File: src/rtl/uc_pkg.sv
// Shared encodings for the pine16 microcode sequencer: sequencing ops,
// flag selects, FSM states and default widths.
package uc_pkg;

  localparam int UPC_W_DEF   = 8;
  localparam int OPC_W_DEF   = 9;
  localparam int STACK_D_DEF = 4;

  // Sequencing field of the current microinstruction.
  typedef enum logic [2:0] {
    SEQ_NEXT     = 3'd0,
    SEQ_JUMP     = 3'd1,
    SEQ_BRANCH   = 3'd2,
    SEQ_CALL     = 3'd3,
    SEQ_RET      = 3'd4,
    SEQ_DISPATCH = 3'd5,
    SEQ_HALT     = 3'd6,
    SEQ_RSVD     = 3'd7
  } seq_op_e;

  // Flag select; the index matches the bit position in flags = {V,C,N,Z}.
  typedef enum logic [1:0] {
    COND_Z = 2'd0,
    COND_N = 2'd1,
    COND_C = 2'd2,
    COND_V = 2'd3
  } cond_sel_e;

  typedef enum logic [1:0] {
    ST_RUN       = 2'd0,
    ST_DISP_WAIT = 2'd1,
    ST_HALT      = 2'd2
  } state_e;

  // Branch condition: the selected flag, optionally inverted.
  function automatic logic cond_eval(input logic [3:0] flags,
                                     input logic [1:0] sel,
                                     input logic       inv);
    return flags[sel] ^ inv;
  endfunction

endpackage

File: src/rtl/uc_stack.sv
// Micro-call return-address stack (LIFO). The pointer counts valid entries;
// push on full and pop on empty are ignored here and reported by the caller.
module uc_stack #(
  parameter int W = 8,
  parameter int D = 4
) (
  input  logic         clk,
  input  logic         rst_n,
  input  logic         push,
  input  logic         pop,
  input  logic [W-1:0] push_data,
  output logic [W-1:0] top,
  output logic         full,
  output logic         empty
);

  localparam int PTR_W = $clog2(D + 1);
  localparam int IDX_W = (D > 1) ? $clog2(D) : 1;

  logic [W-1:0]     mem [D];
  logic [PTR_W-1:0] sp;
  logic [PTR_W-1:0] sp_m1;
  logic [IDX_W-1:0] idx_push;
  logic [IDX_W-1:0] idx_top;

  assign sp_m1    = sp - PTR_W'(1);
  assign idx_push = sp[IDX_W-1:0];
  assign idx_top  = sp_m1[IDX_W-1:0];
  assign full     = (sp == PTR_W'(D));
  assign empty    = (sp == '0);
  assign top      = mem[idx_top];

  // Stack pointer: entry count, cleared by reset.
  // NOTE: state registers use non-blocking (<=) so every flop samples pre-edge values.
  always_ff @(posedge clk or negedge rst_n) begin
    if (!rst_n) begin
      sp <= '0;
    end else if (push && !full) begin
      sp <= sp + PTR_W'(1);
    end else if (pop && !empty) begin
      sp <= sp_m1;
    end
  end

  // Entry storage written on a successful push.
  // NOTE: storage is deliberately not reset; an entry is only read after it was pushed.
  always_ff @(posedge clk) begin
    if (push && !full) begin
      mem[idx_push] <= push_data;
    end
  end

endmodule

File: src/rtl/uc_sequencer.sv
// pine16 microcode sequencer: produces the micro-PC for the control store and
// selects the next one from sequential, jump, branch, call/return, or opcode
// dispatch through a synchronous jump ROM (address issued combinationally in
// the DISPATCH cycle, data consumed in DISP_WAIT).
module uc_sequencer
  import uc_pkg::*;
#(
  parameter int               UPC_W     = UPC_W_DEF,
  parameter int               OPC_W     = OPC_W_DEF,
  parameter int               STACK_D   = STACK_D_DEF,
  parameter logic [UPC_W-1:0] RESET_UPC = '0
) (
  input  logic             clk,
  input  logic             rst_n,
  input  logic             stall,
  input  logic [2:0]       seq_op,
  input  logic [UPC_W-1:0] seq_target,
  input  logic [1:0]       cond_sel,
  input  logic             cond_inv,
  input  logic [3:0]       flags,
  input  logic [OPC_W-1:0] ir_opcode,
  input  logic             ir_valid,
  output logic             ir_ack,
  output logic [OPC_W-1:0] jrom_addr,
  input  logic [UPC_W-1:0] jrom_data,
  output logic [UPC_W-1:0] upc,
  output logic             halted,
  output logic             stack_err
);

  state_e           state_q, state_d;
  logic [UPC_W-1:0] upc_q, upc_d;
  logic [UPC_W-1:0] upc_inc;
  logic [OPC_W-1:0] jaddr_q;
  logic             err_q, err_set;
  logic             push, pop;
  logic [UPC_W-1:0] stk_top;
  logic             stk_full, stk_empty;
  seq_op_e          op;

  assign op      = seq_op_e'(seq_op);
  assign upc_inc = upc_q + UPC_W'(1);

  uc_stack #(
    .W (UPC_W),
    .D (STACK_D)
  ) u_stack (
    .clk       (clk),
    .rst_n     (rst_n),
    .push      (push),
    .pop       (pop),
    .push_data (upc_inc),
    .top       (stk_top),
    .full      (stk_full),
    .empty     (stk_empty)
  );

  // Next-state, next-upc and stack/handshake controls; stall freezes everything.
  // NOTE: every signal gets a default first so no path leaves one unassigned (no latches).
  always_comb begin
    state_d = state_q;
    upc_d   = upc_q;
    push    = 1'b0;
    pop     = 1'b0;
    err_set = 1'b0;
    ir_ack  = 1'b0;
    if (!stall) begin
      case (state_q)
        ST_RUN: begin
          case (op)
            SEQ_JUMP:   upc_d = seq_target;
            SEQ_BRANCH: upc_d = cond_eval(flags, cond_sel, cond_inv) ? seq_target : upc_inc;
            SEQ_CALL: begin
              if (stk_full) begin
                err_set = 1'b1;
                state_d = ST_HALT;
              end else begin
                push  = 1'b1;
                upc_d = seq_target;
              end
            end
            SEQ_RET: begin
              if (stk_empty) begin
                err_set = 1'b1;
                state_d = ST_HALT;
              end else begin
                pop   = 1'b1;
                upc_d = stk_top;
              end
            end
            SEQ_DISPATCH: begin
              if (ir_valid) begin
                ir_ack  = 1'b1;
                state_d = ST_DISP_WAIT;
              end
            end
            SEQ_HALT: state_d = ST_HALT;
            default:  upc_d = upc_inc;  // NEXT and the reserved encoding
          endcase
        end
        ST_DISP_WAIT: begin
          upc_d   = jrom_data;
          state_d = ST_RUN;
        end
        default: ;  // HALT: frozen until reset
      endcase
    end
  end

  // The ROM samples the opcode in the issue cycle; afterwards the latched
  // address keeps the ROM output valid through any stall in DISP_WAIT.
  assign jrom_addr = ir_ack ? ir_opcode : jaddr_q;

  // Sequencer state, micro-PC, latched ROM address and sticky error.
  always_ff @(posedge clk or negedge rst_n) begin
    if (!rst_n) begin
      state_q <= ST_RUN;
      upc_q   <= RESET_UPC;
      jaddr_q <= '0;
      err_q   <= 1'b0;
    end else begin
      state_q <= state_d;
      upc_q   <= upc_d;
      if (ir_ack) begin
        jaddr_q <= ir_opcode;
      end
      if (err_set) begin
        err_q <= 1'b1;
      end
    end
  end

  assign upc       = upc_q;
  assign halted    = (state_q == ST_HALT);
  assign stack_err = err_q;

endmodule

File: config.mk
export PLATFORM = ihp-sg13g2
export DESIGN_NAME = uc_sequencer
export DESIGN_NICKNAME = d
export VERILOG_FILES = /design/src/rtl/uc_pkg.sv /design/src/rtl/uc_stack.sv /design/src/rtl/uc_sequencer.sv
export SDC_FILE = /design/constraint.sdc
export NUM_CORES = 1
export LEC_CHECK = 0
export ABC_AREA = 1
export BUFFER_PORTS_ARGS = -buffer_cell sg13g2_buf_2
export CORE_MARGIN = 17
export CORE_UTILIZATION = 31
export DETAILED_ROUTE_END_ITERATION = 12
export HOLD_SLACK_MARGIN = 0.1
export SYNTH_ARGS = -nofsm -noshare
export SYNTH_HDL_FRONTEND = slang
export SYNTH_HIERARCHICAL = 1
export SYNTH_SLANG_ARGS = --single-unit
export TNS_END_PERCENT = 20
File: constraint.sdc
create_clock -name clk -period 2.5 [get_ports clk]
set_input_delay 0.5 -clock clk [delete_from_list [all_inputs] [get_ports clk]]
set_output_delay 0.5 -clock clk [all_outputs]
set_load 0.01 [all_outputs]
-- Yosys cells after proc, flatten, opt, wreduce, memory -nomap -nowiden
Memory sizes are Yosys's and may differ from the RTL's.
Cells that the tools add are included.
Widths: inputs -> output; s select.
- $add $sub $neg: 3
- bitwise operators: 2
- reduce and logical (&&, ||, !) cells: 11
- eq/ne operators: 16
- mux-type cells: 34
- magnitude comparators: 1
- operators with widths (operator ; count):
    $pmux 8 s5 ; 1
    $mux 8 ; 3
    $mux 1 ; 19
    $pmux 8 s2 ; 1
    $eq 3x3->1 const B ; 4
    $mux 9 ; 1
    $ne 3x3->1 const B ; 3
    $add 8x1->8 const B ; 1
    $pmux 2 s4 ; 1
    $eq 3x2->1 const B ; 2
    $mux 2 ; 3
    $mux 3 ; 2
    $ne 3x2->1 const B ; 2
    $reduce_and 6->1 ; 1
    $ne 5x2->1 const B ; 1
    $reduce_and 5->1 ; 1
    $pmux 2 s2 ; 1
    $reduce_bool 2->1 ; 2
    $add 3x1->3 const B ; 1
    $eq 3x1->1 const B ; 1
    $logic_not 3->1 ; 1
    $lt 2x3->1 const B ; 1
    $sub 3x1->3 const B ; 1
    $bmux 1 s2 ; 1
    10 further kinds ; 12
- RAM bits: 32
- word-level logic and storage cells: 73
- output and inout port bits: 20
- bits of input ports: 39
- register bits after elaboration: 23
- memories: 1
- memories (memory ; depth ; bits a word ; rd ports ; clocked after memory_dff ; wr ports ; RTL line ; source):
    u_stack.mem ; 4 ; 8 ; 1 ; 0 ; 1 ; uc_stack.sv:20 ; logic [W-1:0] mem [D];

-- Longest topological paths before layout
Gate-level depths: netlist of run 1.
- depth in word-level cells: 8
- depth in mapped cells: 13
- mapped depth without buffers: 12

-- Hierarchy
Netlist of run 1, hierarchy kept.
- modules (own cells, without submodules) (module ; area an instance (µm²) ; times used ; seq. area each (µm²) ; cells each):
    uc_stack ; 2933.3 ; 1 ; 1714.6 ; 171
    uc_sequencer ; 2445.8 ; 1 ; 979.8 ; 179

-- Least setup slack after synthesis of run 1
No wires, ideal clock.
- path kind: input port to output port
- from: input seq_op[1]
- to: output jrom_addr[0]
- stages: 6
- arrival time: 1.134 ns
- slack: 0.866 ns
- required time: 2.000 ns
- cells stage by stage: inv_1 -> nand2_1 -> nor2_1 -> nand2_1 -> buf_1 -> mux2_1
- word-level cells in the longest chain between the ends: 5
- ends and longest elaborated chain (what ; RTL line ; source):
    from (decl) ; uc_sequencer.sv:16 ; input logic [2:0] seq_op,
    $eq 3x3->1 ; uc_sequencer.sv:70 ; case (op)
    $mux 1 ; uc_sequencer.sv:70 ;
    $mux 1 ; uc_sequencer.sv:68 ; case (state_q)
    $mux 1 ; uc_sequencer.sv:67 ; if (!stall) begin
    $mux 9 ; - ;
    to (decl) ; uc_sequencer.sv:24 ; output logic [OPC_W-1:0] jrom_addr,
No other way between the ends.

-- Final worst setup path of run 1
- from: input seq_op[1]
- to: output jrom_addr[7]
The elaborated chain is that of the path after synthesis.

==> impl_results.md, run 1 <==
* Pre-CTS setup slack at 0.5427 ns
* # IOs at 59
* Number of synthesized register bits at 55
* Highest Clock Rate at 512.8 MHz
* Post-CTS Setup Repair Bufs at 0
* Metal3 wire len at 4506 um
* Crit path kind: input port to primary output
* Combinational power share at 25.2%
* Tmin final at 1.950 ns
* Rows at 34
* Max Slew Vio Count at 0
* Initial antenna violation count at 0
* Top FF cell, synth: dfrbpq_1
* Int Pwr at 1.975 mW
* Period utilisation layout at 78.00%
* Number of max-fanout violations in the final report at 0
* Avg Cell Area, Syn at 15.37 um^2
* Synth top cells by count: nand2_1 (78), dfrbpq_1 (55), a21oi_1 (32)
* WL/cell at 22.47 um
* Worst Setup End Kind: primary output
* Slew margin rel. at 85.52%
* Nets at 500
* Clk slew on worst S/H paths at 0.05 ns
* First-pass GRT wire length at 16,910 um
* Hold-fix buffers, CTS at 0
* Final hold violation count at 0
* Mapped Cells at 350
* Leak at 683.7 nW
* Sink Count at 55
* Die area at 27,470 um^2
* Seq/Total Area, Yosys at 50.09%
* Die Width at 165.7 um
* Share of cells above drive strength 1 at 20.00%
* Synth warn at 4
* Final setup violation count at 0
* Initial DRC Count at 133
* First-pass DRT Iterations at 4
* Die Y-Extent at 165.7 um
* Startpoint types: input port
* CP Data Arrival Time at 1.45 ns
* Final instance area at 6232 um^2
* Reg power frac at 62.7%
* Grt ovf at 0
* Maximum VDD drop at 0.006459 V
* Buffers on Ports at 58
* Least-Margin Pin Slew at 0.3631 ns
* Final WS setup at 0.5500 ns
* Sw power at 729.5 uW
* Max-cap violations at 0
* Initial core utilization at 31.94%
* Status: finished clean
* TAP cells at 0
* Placed insts at 450
* Vias in the first global route at 2,707
* PD cells at 434.1 nW/um^2
* Global Route Usage Sum at 5.284%
* Worst-Skew Late Latency at 0.24 ns
* Post-synth top area share at 50.09%
* Post-CTS resize count at 0
* Setup TNS at 0 ns
* Yosys top cell by area: dfrbpq_1
* H-tree levels at 3
* Worst hold path type: flip-flop to flip-flop
* Largest cells by area after synthesis: dfrbpq_1 (50%), nand2_1 (11%), a21oi_1 (5.4%)
* Largest net degree at the start of global routing at 9
* Final ANT Viol Nets at 0
* Switching Fraction at 26.97%
* DRC at 0
* Largest fanout on the critical path at 8
* Max Root-Sink Buffers at 2
* Global placement routability congestion at 0.5223
* Top-count cell post-synth: nand2_1
* Area growth, synth to finish at 15.85%
* CTS tree: built
* Post-Syn Area at 5380 um^2
* Required time worst endpoint at 2.00 ns
* Fillers at 1,097
* Unrepaired setup endpoints after global routing: no
* CTS Buf Count at 9
* Wl on Metal2 at 5723 um
* Total number of vias at 2,571
* Clk pwr share at 12.1%
* Total wire length at 10,340 um
* Area post-placement at 6096 um^2
* Synth unique cells at 32
* Fin cells at 460
* Post-Route Skew at 0.006594 ns
* Total power draw at 2.705 mW
* N_diodes at 0
* Clock Tree Root: buf_4
* Core area at 16,840 um^2
* Vias per inst at 5.589
* Metal4 wire len at 106 um
* HPWL after DPL at 8340 um
-- registers in the layout (all words and copies together) (netlist names) --
| signal | count |
|---|---|
| jaddr_q | 9 |
| stack_err | 1 |
| state_q | 2 |
| u_stack/mem | 32 |
| u_stack/sp | 3 |
| upc | 8 |
-- metrics by stage --
stage	hold WS [ns]	util, %
floorplan	0.2671	-
global placement	0.2724	36.20
detailed placement	0.2818	36.20
CTS	0.2973	37.01
global route	0.3093	37.01
finish	0.2922	37.01
-- placed cells by master, fill, tap and decap left out --
| cell | count |
|---|---|
| nor4_1 | 1 |
| xnor2_1 | 3 |
| buf_4 | 9 |
| nand2_2 | 9 |
| inv_4 | 2 |
| nand4_1 | 1 |
| nor3_2 | 1 |
| nor2_2 | 5 |
| a22oi_1 | 17 |
| a21oi_2 | 2 |
| and3_1 | 1 |
| nor2b_1 | 6 |
| buf_1 | 21 |
| nand3b_1 | 1 |
| tiehi | 32 |
| nand3_1 | 27 |
| nor3_1 | 2 |
| inv_1 | 30 |
| xor2_1 | 3 |
| a21o_1 | 1 |
| nand2b_2 | 1 |
| mux2_1 | 9 |
| nor2_1 | 26 |
| nor2b_2 | 1 |
| buf_2 | 58 |
| inv_2 | 4 |
| a21oi_1 | 32 |
| dfrbpq_1 | 55 |
| o21ai_1 | 19 |
| nand2_1 | 78 |
| nand2b_1 | 3 |
-- area by class of cell --
type                    count  area (um^2)  share of cell area, %
flip-flops and latches     55         2694                  43.23
clock buffers               9        130.6                  2.096
inverters                  35        208.7                  3.348
repair buffers             79        678.6                  10.89
multi-input cells         249         2283                  36.62
clock inverters             1        5.443                0.08734
tie cells                  32        232.2                  3.726
-- final timing paths --
path	slack, ns	from	depth (start not counted)	endpoint
setup / recovery	0.55	seq_op[1]	8	jrom_addr[7]
hold / removal	0.29	stack_err	1	stack_err
setup reg to reg	0.91	u_stack/sp[0]	11	u_stack/mem[2][4]
hold reg to reg	0.29	stack_err	1	stack_err
max in group asynchronous	1.52	rst_n	3	state_q[0]
min in group asynchronous	0.45	rst_n	1	upc[5]
-- metal layers --
layer	share of wire (%)	vias up	global-route usage, %
Metal3	44	33	8.583
Metal5	0	-	0
Metal2	55	1149	12.99
Metal1	-	1389	-
Metal4	1.0	0	0.08214
-- worst max-delay path: stages --
cell and delay (ns):
buf_2 0.07, inv_1 0.06, nand2_1 0.08, nor2_1 0.11, nand2_1 0.16, buf_1 0.21
mux2_1 0.18, buf_2 0.09
-- logic make-up (layout without fill, tap and decap cells) --
| kind of cell | after synthesis | count (layout) | share of synthesized area [%] |
|---|---|---|---|
| flip-flops | 55 | 55 | 50.09 |
| other | 1 | 32 | 0.1349 |
| AO/OA/AOI/OAI | 71 | 71 | 12.81 |
| multiplexers | 9 | 9 | 3.036 |
| XOR/XNOR | 6 | 6 | 1.619 |
| AND/OR/NAND/NOR | 163 | 163 | 24.96 |
| buffers and inverters | 45 | 124 | 7.353 |
-- power by group through the flow --
stage	Sequential (mW)	Combinational, mW	Clock [mW]
2_1_floorplan	1.69	0.467	0
3_3_place_gp	1.71	0.671	0
3_5_place_dp	1.71	0.687	0
4_1_cts	1.70	0.688	0.336
5_1_grt	1.72	0.776	0.368
6_report	1.70	0.683	0.326
(Power assumes the default switching activity.)
==> run 2, diff against run 1 <==
- clock period: 2.5 -> 1.7 ns (I/O delays scaled with it)
==> impl_results.md, run 2 (synthesis gave the netlist of run 1 again) <==
* Status: finished clean
* Slew margin rel. at 85.40% (-0.12 points)
* Worst r2r src: u_stack/sp[0]
* R2R depth at 10 (-1)
* Number of max-fanout violations in the final report at 0 (unchanged)
* First-pass DRT Iterations at 4 (unchanged)
* Die Y-Extent at 165.7 um (unchanged)
* Final setup violation count at 0 (unchanged)
* Unrepaired setup endpoints after global routing: no
* Area growth, synth to finish at 16.83%
* CP dominant cell by count: buf_2
* Core area at 16,840 um^2 (unchanged)
* Nets at 504 (+0.80%)
* Crit-path slowest cell: dfrbpq_1
* Setup TNS at 0 ns (unchanged)
* Total number of vias at 2,587 (+0.62%)
* Worst R2R End: upc[4]
* Switching Fraction at 26.99% (about the same)
* Vias per inst at 5.575 (-0.25%)
* CP Cell Sequence: nor2_2, and3_1, nand2_1, buf_2, mux2_1, buf_2
* Tmin final at 1.582 ns
* Combinational power share at 25.6% (+0.4 points)
* Fillers at 1,101 (+0.36%)
* Reg power frac at 62.5% (-0.2 points)
* Max Root-Sink Buffers at 2 (unchanged)
* Metal3 wire len at 4669 um (+3.6%)
* Grt ovf at 0 (unchanged)
* Slowest stage delay, CP at 0.23 ns (+0.02 ns)
* Clock Tree Root: buf_4
* Global placement routability congestion at 0.5203 (-0.38%)
* Initial core utilization at 31.94% (unchanged)
* Worst-Skew Late Latency at 0.24 ns (about the same)
* Post-CTS Setup Repair Bufs at 0 (unchanged)
* TAP cells at 0 (unchanged)
* Post-Route Skew at 0.008490 ns (+0.001896 ns)
* Largest register by flop count: u_stack/mem
* N_diodes at 0 (unchanged)
* Largest net degree at the start of global routing at 9 (unchanged)
* Worst hold path type: flip-flop to flip-flop
* Most frequent cells in the layout: nand2_1 (78), buf_2 (60), dfrbpq_1 (55)
* Max layer used: Metal4
* Leak at 682.8 nW (-0.13%)
* WL/cell at 22.56 um (+0.38%)
* Clk slew on worst S/H paths at 0.05 ns (about the same)
* CP Data Arrival Time at 1.24 ns (-0.21 ns)
* Critical path destination: jrom_addr[5]
* Metal4 wire len at 259 um (+140%)
* Worst Setup End Kind: primary output
* Total wire length at 10,470 um (+1.3%)
* H-tree levels at 3 (unchanged)
* DRC at 0 (unchanged)
* CP Launch Point: state_q[1]
* CTS tree: built
* Reg2reg setup slack at 0.30 ns (-0.61 ns)
* Required time worst endpoint at 1.36 ns (-0.64 ns)
* Die area at 27,470 um^2 (unchanged)
* Final ANT Viol Nets at 0 (unchanged)
* Largest fanout on the critical path at 8 (unchanged)
* HPWL after DPL at 8536 um (+2.4%)
* Wl on Metal2 at 5537 um (-3.3%)
* CTS Buf Count at 9 (unchanged)
* Final Core Density at 37.32% (+0.31 points)
* Highest Clock Rate at 632.2 MHz
* Max Slew Vio Count at 0 (unchanged)
* First-pass GRT wire length at 16,750 um (-0.89%)
* Share of cells above drive strength 1 at 20.69% (+0.69 points)
* Crit path kind: flip-flop to primary output
* Commonest non-fill, non-tap cell in the layout: nand2_1
* Final hold violation count at 0 (unchanged)
* Sink Count at 55 (unchanged)
* Initial antenna violation count at 0 (unchanged)
* Int Pwr at 2.909 mW (+47%)
* Max-cap violations at 0 (unchanged)
* Startpoint types: flip-flop
* Sw power at 1.075 mW (+47%)
* # IOs at 59 (unchanged)
* Max reg flops at 32 (unchanged)
* Maximum VDD drop at 0.01393 V (+120%)
* Global Route Usage Sum at 5.284% (unchanged)
* Period utilisation layout at 93.05%
* Least-Margin Pin Slew at 0.3661 ns (+0.002978 ns)
* Buffers on Ports at 58 (unchanged)
* Rows at 34 (unchanged)
* Clk pwr share at 12.0% (about the same)
* PD cells at 634.0 nW/um^2 (+46%)
* Vias in the first global route at 2,651 (-2.1%)
* Die Width at 165.7 um (unchanged)
* Initial DRC Count at 130 (-2.3%)
[run 2: changes by cell type in the layout (fill, tap and decap cells not counted)]
cell / before / now
buf_1: 21 / 22
buf_2: 58 / 60
buf_8: 0 / 1
nor2_1: 26 / 25
nor2_2: 5 / 6
[run 2: cell type report]
class	instances	area, um^2	area share (%)
Sequential cell	55	2694	42.87
Multi-Input combinational cell	249	2286	36.37
Timing Repair Buffer	83	727.6	11.58
Tie cell	32	232.2	3.695
Inverter	35	208.7	3.320
Clock buffer	9	130.6	2.079
Clock inverter	1	5.443	0.08661
[run 2: worst min path at each step]
stage	startpoint	to	slack, ns	cells past startpoint
final	stack_err	stack_err	0.29	1
after global routing	ir_opcode[7]	jaddr_q[7]	0.27	2
after CTS	stack_err	stack_err	0.29	1
after detailed placement	stack_err	stack_err	0.28	1
after global placement	stack_err	stack_err	0.27	1
after floorplan	u_stack/mem[0][5]	u_stack/mem[0][5]	0.27	2
[run 2: per-layer routing]
| metal | vias to the layer above | GRT usage [%] |
|---|---|---|
| Metal1 | 1395 | - |
| Metal4 | 0 | 0 |
| Metal5 | - | 0 |
| Metal3 | 48 | 8.633 |
| Metal2 | 1144 | 13.01 |
[run 2: worst max-delay path, delay by kind of cell (launching register included)]
family                 cells  cell delay [ns]
flip-flops                 1             0.23
multiplexers               1             0.16
buffers and inverters      2             0.26
AND/OR/NAND/NOR            3             0.36
[run 2: power groups by stage]
stage	Combinational [mW]	Clock (mW)	Sequential (mW)
after floorplan	0.687	0	2.49
after global placement	0.999	0	2.51
after detailed placement	1.02	0	2.51
after CTS	1.03	0.494	2.49
after global routing	1.15	0.536	2.52
final	1.02	0.478	2.49
[run 2: metrics by stage]
stage          power [mW]  worst slack [ns]  hold WS [ns]  std cells  instance area (um^2)
3_3_place_gp        3.509            0.1634        0.2712        454                  6145
5_1_grt             4.207           0.02525        0.2732        464                  6285
2_1_floorplan       3.176            0.2791        0.2671        381                  5605
4_1_cts             4.010           0.04320        0.2936        464                  6281
3_5_place_dp        3.539            0.1145        0.2782        454                  6145
6_report            3.985            0.1181        0.2930        464                  6285
[run 2: timing repair]
item | in CTS | in global routing
hold buffers | 0 | 0
resized for setup | 0 | 1
setup endpoints to repair | 0 | 7
==> run 3, diff against run 2 <==
- CELL_PAD_IN_SITES_DETAIL_PLACEMENT: not set -> 1
- CELL_PAD_IN_SITES_GLOBAL_PLACEMENT: not set -> 1
- PLACE_DENSITY_LB_ADDON: not set -> 0.1
- clock period: 1.7 -> 1.6 ns (I/O delays scaled with it)
==> impl_results.md, run 3 (synthesis gave the netlist of run 1 again) <==
* Status: finished clean
* Global Route Usage Sum at 5.924% (+0.64 points)
* First-pass GRT wire length at 18,620 um (+11%)
* Commonest non-fill, non-tap cell in the layout: nand2_1
* Total power draw at 4.301 mW (+7.9%)
* Metal4 GRT Util at 0% (unchanged)
* Tmin final at 1.479 ns
* TAP cells at 0 (unchanged)
* CP dominant cell by count: buf_2
* Sink Count at 55 (unchanged)
* Required time worst endpoint at 1.28 ns (-0.08 ns)
* Most frequent cells in the layout: nand2_1 (77), buf_2 (62), dfrbpq_1 (55)
* N_diodes at 0 (unchanged)
* Die Width at 165.7 um (unchanged)
* Slew margin rel. at 87.33% (+1.9 points)
* WL/cell at 24.71 um (+9.5%)
* Metal3 GRT Util at 10.26% (+1.6 points)
* Vias in the first global route at 2,856 (+7.7%)
* Core area at 16,840 um^2 (unchanged)
* Final ANT Viol Nets at 0 (unchanged)
* Largest net degree at the start of global routing at 9 (unchanged)
* Initial DRC Count at 107 (-18%)
* Leak at 636.3 nW (-6.8%)
* Vias per inst at 5.498 (-1.4%)
* HPWL after DPL at 9454 um (+11%)
* Global route hottest layer: Metal2
* Die area at 27,470 um^2 (unchanged)
* Share of cells above drive strength 1 at 21.73% (+1.0 points)
* CP Data Arrival Time at 1.16 ns (-0.08 ns)
* First-pass DRT Iterations at 4 (unchanged)
* Crit path kind: flip-flop to primary output
* Total wire length at 11,710 um (+12%)
* Global placement routability congestion at 0.5008 (-3.7%)
* H-tree levels at 3 (unchanged)
* Post-Route Skew at 0.009829 ns (+0.001339 ns)
* Worst hold path type: input port to flip-flop
* Worst path depth at 7 (+1)
* Final hold violation count at 0 (unchanged)
* Rows at 34 (unchanged)
* Metal2 Track Usage GR at 13.82% (+0.80 points)
* Pre-CTS setup slack at 0.09161 ns (-0.02292 ns)
* Fillers at 1,238 (+12%)
* CTS tree: built
* Nets at 514 (+2.0%)
* Crit path buffers/inverters at 3 (+1)
* Setup TNS at 0 ns (unchanged)
* Number of max-fanout violations in the final report at 0 (unchanged)
* CP top delay family: buffers and inverters
* Initial antenna violation count at 0 (unchanged)
* Worst hold path cell count at 2 (+1)
* Max Root-Sink Buffers at 2 (unchanged)
* Max reg flops at 32 (unchanged)
* Largest fanout on the critical path at 4 (-4)
* Least-Margin Pin Slew at 0.3176 ns (-0.04845 ns)
* Clock Tree Root: buf_4
* Initial core utilization at 31.94% (unchanged)
* Final WS setup at 0.1211 ns (+0.002964 ns)
* Max Slew Vio Count at 0 (unchanged)
* CP Cell Sequence: buf_1, nor2_2, and3_1, nand2_2, buf_2, mux2_1, buf_2
* PD cells at 672.1 nW/um^2 (+6.0%)
* Buffers on Ports at 58 (unchanged)
* # IOs at 59 (unchanged)
* Clk slew on worst S/H paths at 0.06 ns (about the same)
* Die Y-Extent at 165.7 um (unchanged)
* DRC at 0 (unchanged)
* Period utilisation layout at 92.43%
* Total number of vias at 2,606 (+0.73%)
* Final setup violation count at 0 (unchanged)
* Largest register by flop count: u_stack/mem
* Slowest stage delay, CP at 0.20 ns (-0.03 ns)
* Crit-path slowest cell: dfrbpq_1
* Grt ovf at 0 (unchanged)
* Worst-Skew Late Latency at 0.24 ns (about the same)
* Maximum VDD drop at 0.009022 V (-35%)
* CTS Buf Count at 9 (unchanged)
* Max-cap violations at 0 (unchanged)
* Worst Setup End Kind: primary output
* Area growth, synth to finish at 18.95%
* Startpoint types: flip-flop
* R2R depth at 11 (+1)
* Highest Clock Rate at 676.2 MHz
==> run 3: timing repair <==
item / 4_1_cts / 5_1_grt
setup buffers: 0 / 1
gates cloned: 0 / 0
hold buffers: 0 / 0
pin swaps: 0 / 1
gates resized for setup: 1 / 5
setup endpoints to repair: 7 / 11
==> run 3: worst paths after layout <==
| kind | slack (ns) | to | start |
|---|---|---|---|
| max in group asynchronous | 1.00 | upc[5] | rst_n |
| hold / removal | 0.28 | jaddr_q[0] | ir_opcode[0] |
| min in group asynchronous | 0.30 | jaddr_q[0] | rst_n |
| setup reg to reg | 0.22 | u_stack/mem[2][2] | u_stack/sp[1] |
| setup / recovery | 0.12 | jrom_addr[8] | state_q[1] |
| hold reg to reg | 0.30 | u_stack/mem[0][7] | u_stack/mem[0][7] |
==> run 3: worst register-to-register path, stage delays in order, from the launching register on <==
cell and delay (ns):
dfrbpq_1 0.25, nor2_2 0.09, nand2_2 0.05, inv_1 0.05, nor3_1 0.11, inv_1 0.07
nor2_1 0.11, inv_2 0.07, nor3_2 0.19, buf_4 0.18, nor2_1 0.04, a21oi_1 0.06
==> run 3: routing by layer <==
metal	vias up	routed length [um]
Metal3	12	5808
Metal1	1412	-
Metal2	1182	5877
Metal5	-	0
Metal4	0	26
==> run 3: final cells by class <==
| cell class | count | area (um^2) | share of cell area, % |
|---|---|---|---|
| timing repair buffer | 93 | 834.6 | 13.04 |
| clock inverter | 1 | 5.443 | 0.08506 |
| multi-input combinational | 249 | 2293 | 35.84 |
| sequential | 55 | 2694 | 42.10 |
| inverter | 35 | 208.7 | 3.261 |
| clock buffer | 9 | 130.6 | 2.041 |
| tie | 32 | 232.2 | 3.629 |
==> run 3: power by group <==
part | switching [mW] | total, mW | internal [mW]
clock | 0.314 | 0.525 | 0.210
combinational | 0.715 | 1.16 | 0.449
sequential | 0.165 | 2.61 | 2.45
total | 1.19 | 4.30 | 3.11
==> run 3: metrics by stage <==
step	instances	util, %	hold slack (ns)	instance area, um^2
after floorplan	381	-	0.2671	5605
after global placement	463	36.99	0.2757	6229
final	474	38.00	0.2775	6399
after detailed placement	463	36.99	0.2833	6229
after CTS	473	37.83	0.2652	6370
after global routing	474	38.00	0.2540	6399
